## config.mk

```make
export PLATFORM = asap7
export DESIGN_NAME = s_sclk_front
export DESIGN_NICKNAME = d
export VERILOG_FILES = /design/src/rtl/s_sclk_front.sv
export SDC_FILE = /design/constraint.sdc
export NUM_CORES = 1
export LEC_CHECK = 0
export BUFFER_PORTS_ARGS = -buffer_cell BUFx2_ASAP7_75t_R
export CAP_MARGIN = 0
export CORE_MARGIN = 1.5
export CORE_UTILIZATION = 56
export CORNER = TC
export CTS_BUF_LIST = BUFx4_ASAP7_75t_R BUFx8_ASAP7_75t_R
export DETAILED_ROUTE_END_ITERATION = 12
export GPL_TIMING_DRIVEN = 0
export MAX_ROUTING_LAYER = M5
export PLACE_DENSITY = 0.81
export SYNTH_ARGS = -nofsm -noshare
export SYNTH_HDL_FRONTEND = slang
export SYNTH_SLANG_ARGS = --single-unit
```

## constraint.sdc

```tcl
# times in ps, capacitances in fF
create_clock -name clk -period 219 [get_ports clk]
set_input_delay 10.95 -clock clk [delete_from_list [all_inputs] [get_ports clk]]
set_output_delay 10.95 -clock clk [all_outputs]
set_load 1 [all_outputs]
```

## src/rtl/s_sclk_front.sv

```systemverilog
// SPI slave front end: pad synchronisers, CPOL/CPHA edge decode,
// bit counting and frame start / done / abort strobes.
//
// Ports:
//   clk        in   system clock (at least 4x sclk)
//   rst        in   synchronous active-high reset
//   sclk_in    in   raw SPI clock from pad (async)
//   cs_n_in    in   raw chip select from pad, active-low (async)
//   mosi_in    in   raw MOSI from pad (async)
//   cs_n       out  synchronised chip select
//   mosi       out  MOSI bit aligned with sampl_en
//   sampl_en   out  one-cycle strobe per sample edge
//   shift_en   out  one-cycle strobe per drive edge (MISO)
//   load_en    out  one-cycle strobe at frame start (MISO load)
//   bit_cnt    out  bits sampled in the current word
//   frame_done out  pulse with the last sampled bit of a word
//   frame_err  out  pulse when cs_n rises mid-word
module s_sclk_front #(
    parameter int   data_width = 8,
    parameter int   cnt_width  = 4,
    parameter logic cpol       = 1'b0,
    parameter logic cpha       = 1'b0
) (
    input  logic                 clk,
    input  logic                 rst,
    input  logic                 sclk_in,
    input  logic                 cs_n_in,
    input  logic                 mosi_in,
    output logic                 cs_n,
    output logic                 mosi,
    output logic                 sampl_en,
    output logic                 shift_en,
    output logic                 load_en,
    output logic [cnt_width-1:0] bit_cnt,
    output logic                 frame_done,
    output logic                 frame_err
);

    typedef enum logic [1:0] {
        IDLE   = 2'd0,
        START  = 2'd1,
        ACTIVE = 2'd2
    } state_t;

    // Modes 0 and 3 sample on the rising sclk edge, modes 1 and 2 on the falling one.
    localparam logic SAMPLE_ON_RISE = ~(cpol ^ cpha);

    localparam logic [cnt_width-1:0] LAST_BIT = cnt_width'(data_width - 1);

    // Synchronisers
    logic sclk_s1_q;
    logic sclk_s2_q;
    logic sclk_s3_q;
    logic sclk_s3_d;
    logic cs_s1_q;
    logic cs_s2_q;
    logic mosi_s1_q;
    logic mosi_s2_q;

    // FSM and counters
    state_t               state_q;
    state_t               state_d;
    logic [cnt_width-1:0] cnt_q;
    logic [cnt_width-1:0] cnt_d;
    logic                 supp_q;
    logic                 supp_d;

    // Registered outputs
    logic cs_q;
    logic mosi_q;
    logic samp_q;
    logic samp_d;
    logic shift_q;
    logic shift_d;
    logic load_q;
    logic load_d;
    logic done_q;
    logic done_d;
    logic err_q;
    logic err_d;

    // Edge decode
    logic rise;
    logic fall;
    logic samp_edge;
    logic drv_edge;

    assign rise      = sclk_s2_q & ~sclk_s3_q;
    assign fall      = ~sclk_s2_q & sclk_s3_q;
    assign samp_edge = SAMPLE_ON_RISE ? rise : fall;
    assign drv_edge  = SAMPLE_ON_RISE ? fall : rise;

    // Holding the history flop at the idle level while deselected means a
    // clock parked at the wrong level cannot look like an edge at frame start.
    assign sclk_s3_d = (state_q == IDLE) ? cpol : sclk_s2_q;

    always_comb begin
        state_d = state_q;
        cnt_d   = cnt_q;
        supp_d  = supp_q;
        samp_d  = 1'b0;
        shift_d = 1'b0;
        load_d  = 1'b0;
        done_d  = 1'b0;
        err_d   = 1'b0;

        unique case (state_q)
            IDLE: begin
                cnt_d = '0;
                if (!cs_s2_q) begin
                    state_d = START;
                    load_d  = 1'b1;
                    // With cpha=1 bit 0 is already on MISO from the load,
                    // so the first drive edge must not shift.
                    supp_d  = cpha;
                end
            end

            START: begin
                if (cs_s2_q) begin
                    state_d = IDLE;
                end else begin
                    state_d = ACTIVE;
                end
            end

            ACTIVE: begin
                if (cs_s2_q) begin
                    // Deselect wins over a coincident sample edge.
                    state_d = IDLE;
                    cnt_d   = '0;
                    err_d   = (cnt_q != '0);
                end else begin
                    if (samp_edge) begin
                        samp_d = 1'b1;
                        if (cnt_q == LAST_BIT) begin
                            done_d = 1'b1;
                            cnt_d  = '0;
                        end else begin
                            cnt_d = cnt_q + 1'b1;
                        end
                    end
                    if (drv_edge) begin
                        if (supp_q) begin
                            supp_d = 1'b0;
                        end else begin
                            shift_d = 1'b1;
                        end
                    end
                end
            end

            default: begin
                state_d = IDLE;
                cnt_d   = '0;
            end
        endcase
    end

    always_ff @(posedge clk) begin
        if (rst) begin
            sclk_s1_q <= cpol;
            sclk_s2_q <= cpol;
            sclk_s3_q <= cpol;
            cs_s1_q   <= 1'b1;
            cs_s2_q   <= 1'b1;
            mosi_s1_q <= 1'b0;
            mosi_s2_q <= 1'b0;
            state_q   <= IDLE;
            cnt_q     <= '0;
            supp_q    <= 1'b0;
            cs_q      <= 1'b1;
            mosi_q    <= 1'b0;
            samp_q    <= 1'b0;
            shift_q   <= 1'b0;
            load_q    <= 1'b0;
            done_q    <= 1'b0;
            err_q     <= 1'b0;
        end else begin
            sclk_s1_q <= sclk_in;
            sclk_s2_q <= sclk_s1_q;
            sclk_s3_q <= sclk_s3_d;
            cs_s1_q   <= cs_n_in;
            cs_s2_q   <= cs_s1_q;
            mosi_s1_q <= mosi_in;
            mosi_s2_q <= mosi_s1_q;
            state_q   <= state_d;
            cnt_q     <= cnt_d;
            supp_q    <= supp_d;
            cs_q      <= cs_s2_q;
            mosi_q    <= mosi_s2_q;
            samp_q    <= samp_d;
            shift_q   <= shift_d;
            load_q    <= load_d;
            done_q    <= done_d;
            err_q     <= err_d;
        end
    end

    assign cs_n       = cs_q;
    assign mosi       = mosi_q;
    assign sampl_en   = samp_q;
    assign shift_en   = shift_q;
    assign load_en    = load_q;
    assign bit_cnt    = cnt_q;
    assign frame_done = done_q;
    assign frame_err  = err_q;

endmodule

```

# Word-level counts from Yosys, hierarchy flattened

Index checks and enable logic that the tools add are counted.

Register bits: 21
Word-level logic and storage cells: 64
Input bits: 5

Reductions and logical operators: 12
Bitwise gates (word level): 10
Multiplexer cells: 16
Equal/unequal tests: 8
$add $sub $neg: 1

Operators by type and width:

| cell                                                                  | count |
|---|---|
| 4-bit 2-to-1 mux                                                      | 3 |
| 2-bit != test, second input constant                                  | 4 |
| 1-bit inverter                                                        | 8 |
| 4-bit case mux with 2 select lines                                    | 1 |
| 4-bit OR reduction                                                    | 2 |
| 1-bit 2-to-1 mux                                                      | 7 |
| 2-bit 2-to-1 mux                                                      | 3 |
| 2-bit case mux with 3 select lines                                    | 1 |
| 3-bit OR reduction                                                    | 2 |
| 4-bit by 1-bit adder with 4-bit output, second input constant         | 1 |
| 4-bit by 3-bit equality test with 1-bit output, second input constant | 1 |
| 2-bit AND reduction                                                   | 2 |
| 4-bit AND reduction                                                   | 1 |
| 4-bit nonzero test                                                    | 1 |
| 2-bit OR reduction                                                    | 2 |
| 3-bit != test, second input constant                                  | 1 |
| 1-bit AND                                                             | 2 |
| 2-bit by 1-bit equality test with 1-bit output, second input constant | 1 |
| 2-bit equality test, second input constant                            | 1 |
| 2-bit zero test                                                       | 1 |
| 1-bit case mux with 2 select lines                                    | 1 |
| 2-bit nonzero test                                                    | 1 |

# Depth between registers and ports, before layout

Depth in word-level cells: 5
Gate-level depth with buffers: 5

# Worst setup path before layout

OpenSTA, ideal clock, no wires.

Path type: flip-flop to flip-flop
Start: register state_q[1]
End: register done_q, in the netlist frame_done
Cell stages (with the launch flop): 5
Arrival time: 189.9 ps
Library setup time: 20.5 ps
Slack: 8.6 ps
Path through: DFFHQNx1 > INVx1 > AND4x2 > AND3x4 > AND4x2

Word-level cells in the longest chain between the ends: 3

Ends and longest elaborated chain:

| element                             | RTL line | RTL |
|---|---|---|
| start, declared                     | 61       | `state_t state_q;` |
| start signal, assigned              | 187      | `state_q <= state_d;` |
| 2-bit equality test                 | 107      | `unique case (state_q)` |
| 1-bit inverter (no source line)     | -        |  |
| 4-bit OR reduction (no source line) | -        |  |
| end signal, assigned                | 195      | `done_q <= done_d;` |
| end, declared                       | 77       | `logic done_q;` |

No other way between the ends.
A chain may end at the register's enable or synchronous reset.

# Worst setup path after layout

Same ends and word-level chain as after synthesis.

==> results.toml <==
[run_status]
status = "finished, final reports clean"

[place]
dpl_worst_slack_ps = -0.927
hpwl_um = 123
place_congestion = 0.564
placed_area_um2 = 12.9
place_inst = 124
io_buffer_count = 14

[worst_setup_path]
crit_path_max_fanout = 5
crit_arrival_ps = 251
path_class = "reg2reg"
crit_required_ps = 259
rr_startpoint = "state_q[1]"
startpoint_type = "register"
cp-startpoint = "state_q[1]"
endpoint_kind = "register"

[logic_synthesis]
syn-num-nets = 85
synth_top_area_share_pct = 53.1
syn-instance-count = 80
ys_ff_latch = 20
synth_ff_type = "DFFHQNx1"
synth_commonest_cells = "DFFHQNx1, INVx1, NOR2x1, AND3x1"
synth_top_area_cell = "DFFHQNx1"
ys_seq_area_share_pct = 53.1
yosysMostFrequentCell = "DFFHQNx1"
avgSynthCellArea_um2 = 0.137
synthTopCellsByArea = "DFFHQNx1, INVx1, NOR2x1"
postSynth.asyncResetShare_pct = 0
syn_area_um2 = 11.0
synth_cell_type_count = 22
yosys_warnings = 1

[detailed_routing]
drt_iter0_markers = 15
wl_m2_um = 77
viasPerCell = 5.46
vias = 737
drtPass1Iterations = 3
dr_wl_m4_um = 14
wl_per_cell_um = 1.27
drc_errors = 0
routed_wl_um = 171
ant_nets = 0
dr_wl_m3_um = 74

[sta]
setup_slack_ps = 7.56
skew_ps = 2.32
max_slew_margin_pct = 81.7
rsz0062_at_grt = "no"
final_max_slew_viol_count = 0
tightest_slew_ps = 58.5
hold_violations = 0
timing.fmax_mhz = 4730
post-route-period-util_pct = 96.5
setup_viol = 0
fin_crit_ps = 211

[clocking]
clk_pin_slew_worst_paths_ps = 20
root_buffer = "BUFx4"
cts_tree = "built"
postCtsSetupBuffers = 0
htree_levels = 1
clk_path_buf_depth = 2
cts.sinks = 20
cts_buffers = 3
insertion_delay_ps = 51

[min_path]
min_from = "rst"
hold_class = "in2reg"

[global_route]
overflow = 0
grt_max_degree = 11
grt_use_total_pct = 5.18
grt_pass1_wl_um = 285
grt_pass1_vias = 712

[finish]
final_layout_size_suffix_gt1_share_pct = 39.0
largest_reg_flops = 4
finalInstanceArea_um2 = 13.8
fin_cells = 135
area_growth_pct = 25.5
n_antenna_cell = 0
nets = 112

[floorplanning]
fp.dieH_um = 7.43
core_um2 = 17.7
fp.dieW_um = 7.43
start_util_pct = 62.0
die-area_um2 = 55.2
io_pins = 16
rows = 15

[power_and_ir_drop]
leakagePower_nw = 12.5
power_density_mw_per_mm2 = 12800
peakVddDrop_uv = 4060

[job]
max-cap-violations = 0
-- final timing paths --
| check | cells after the start | slack, ps | end |
|---|---|---|---|
| hold / removal | 3 | 3 | cs_s1_q |
| setup reg to reg | 4 | 8 | frame_done |
| hold reg to reg | 1 | 47 | cs_s2_q |
| setup / recovery | 4 | 8 | frame_done |
-- per-stage QoR --
stage	hold slack (ps)	power [mW]	setup TNS, ps	utilization, %
final	3.12	0.177	0	77.8
after global routing	3.39	0.181	0	77.8
after CTS	2.34	0.177	0	77.7
after detailed placement	28.0	0.123	-0.927	72.7
after global placement	27.5	0.123	0	72.7
after floorplan	17.0	0.121	0	-
-- power breakdown --
group / total, mW / leakage [nW] / internal [mW] / switching, mW
Sequential: 0.111 / 4.41 / 0.109 / 0.00156
Combinational: 0.0106 / 7.68 / 0.00573 / 0.00485
Clock: 0.0553 / 0.358 / 0.0250 / 0.0303
-- cells by family after synthesis --
logic type             Yosys count  share of synthesized area (%)
AOI/OAI and AO/OA               12                           12.1
and+or+nand+nor                 29                           25.6
DFF                             20                           53.1
buffers and inverters           19                           9.16
-- routing by layer --
layer | part of all wire (%) | GRT usage (%)
M6 | 0 | -
M5 | 2.9 | 1.91
M7 | 0 | -
M4 | 8.2 | 1.23
M3 | 43 | 7.26
M2 | 45 | 9.09
-- worst max-delay path: stages (launching register included) --
cell and delay (ps):
DFFHQNx1 67, INVx2 21, AND4x2 46, AND3x4 31, AND4x2 35
-- final cells by class --
class | count | area [um2]
Multi-Input combinational cell | 41 | 4.14
Sequential cell | 20 | 5.83
Clock buffer | 3 | 0.306
Timing Repair Buffer | 22 | 1.60
Tap cell | 30 | 0.875
Buffer | 2 | 0.219
Fill cell | 84 | 3.94
Inverter | 17 | 0.802
-- cell usage in the layout (no fill, tap or decap) --
cell / n
INVx2: 1
AO222x2: 1
AO32x1: 2
OA21x2: 1
AND2x2: 4
BUFx6f: 1
AND3x4: 1
BUFx4: 3
INVx1: 15
NAND2x1: 3
OR2x2: 1
OR5x1: 1
AND3x1: 5
BUFx2: 23
AND4x1: 3
OA211x2: 2
AND5x1: 1
OR3x1: 1
AND4x2: 2
NOR2x1: 7
AOI21x1: 2
AO21x1: 4
INVx4: 1
DFFHQNx1: 20
-- what timing repair did --
action,in CTS,in global routing
endpoints found under the hold margin,8,0
hold buffers,8,0
gates resized for setup,0,1
endpoints found under the setup margin,0,1
Power figures use the tool's default switching activity.
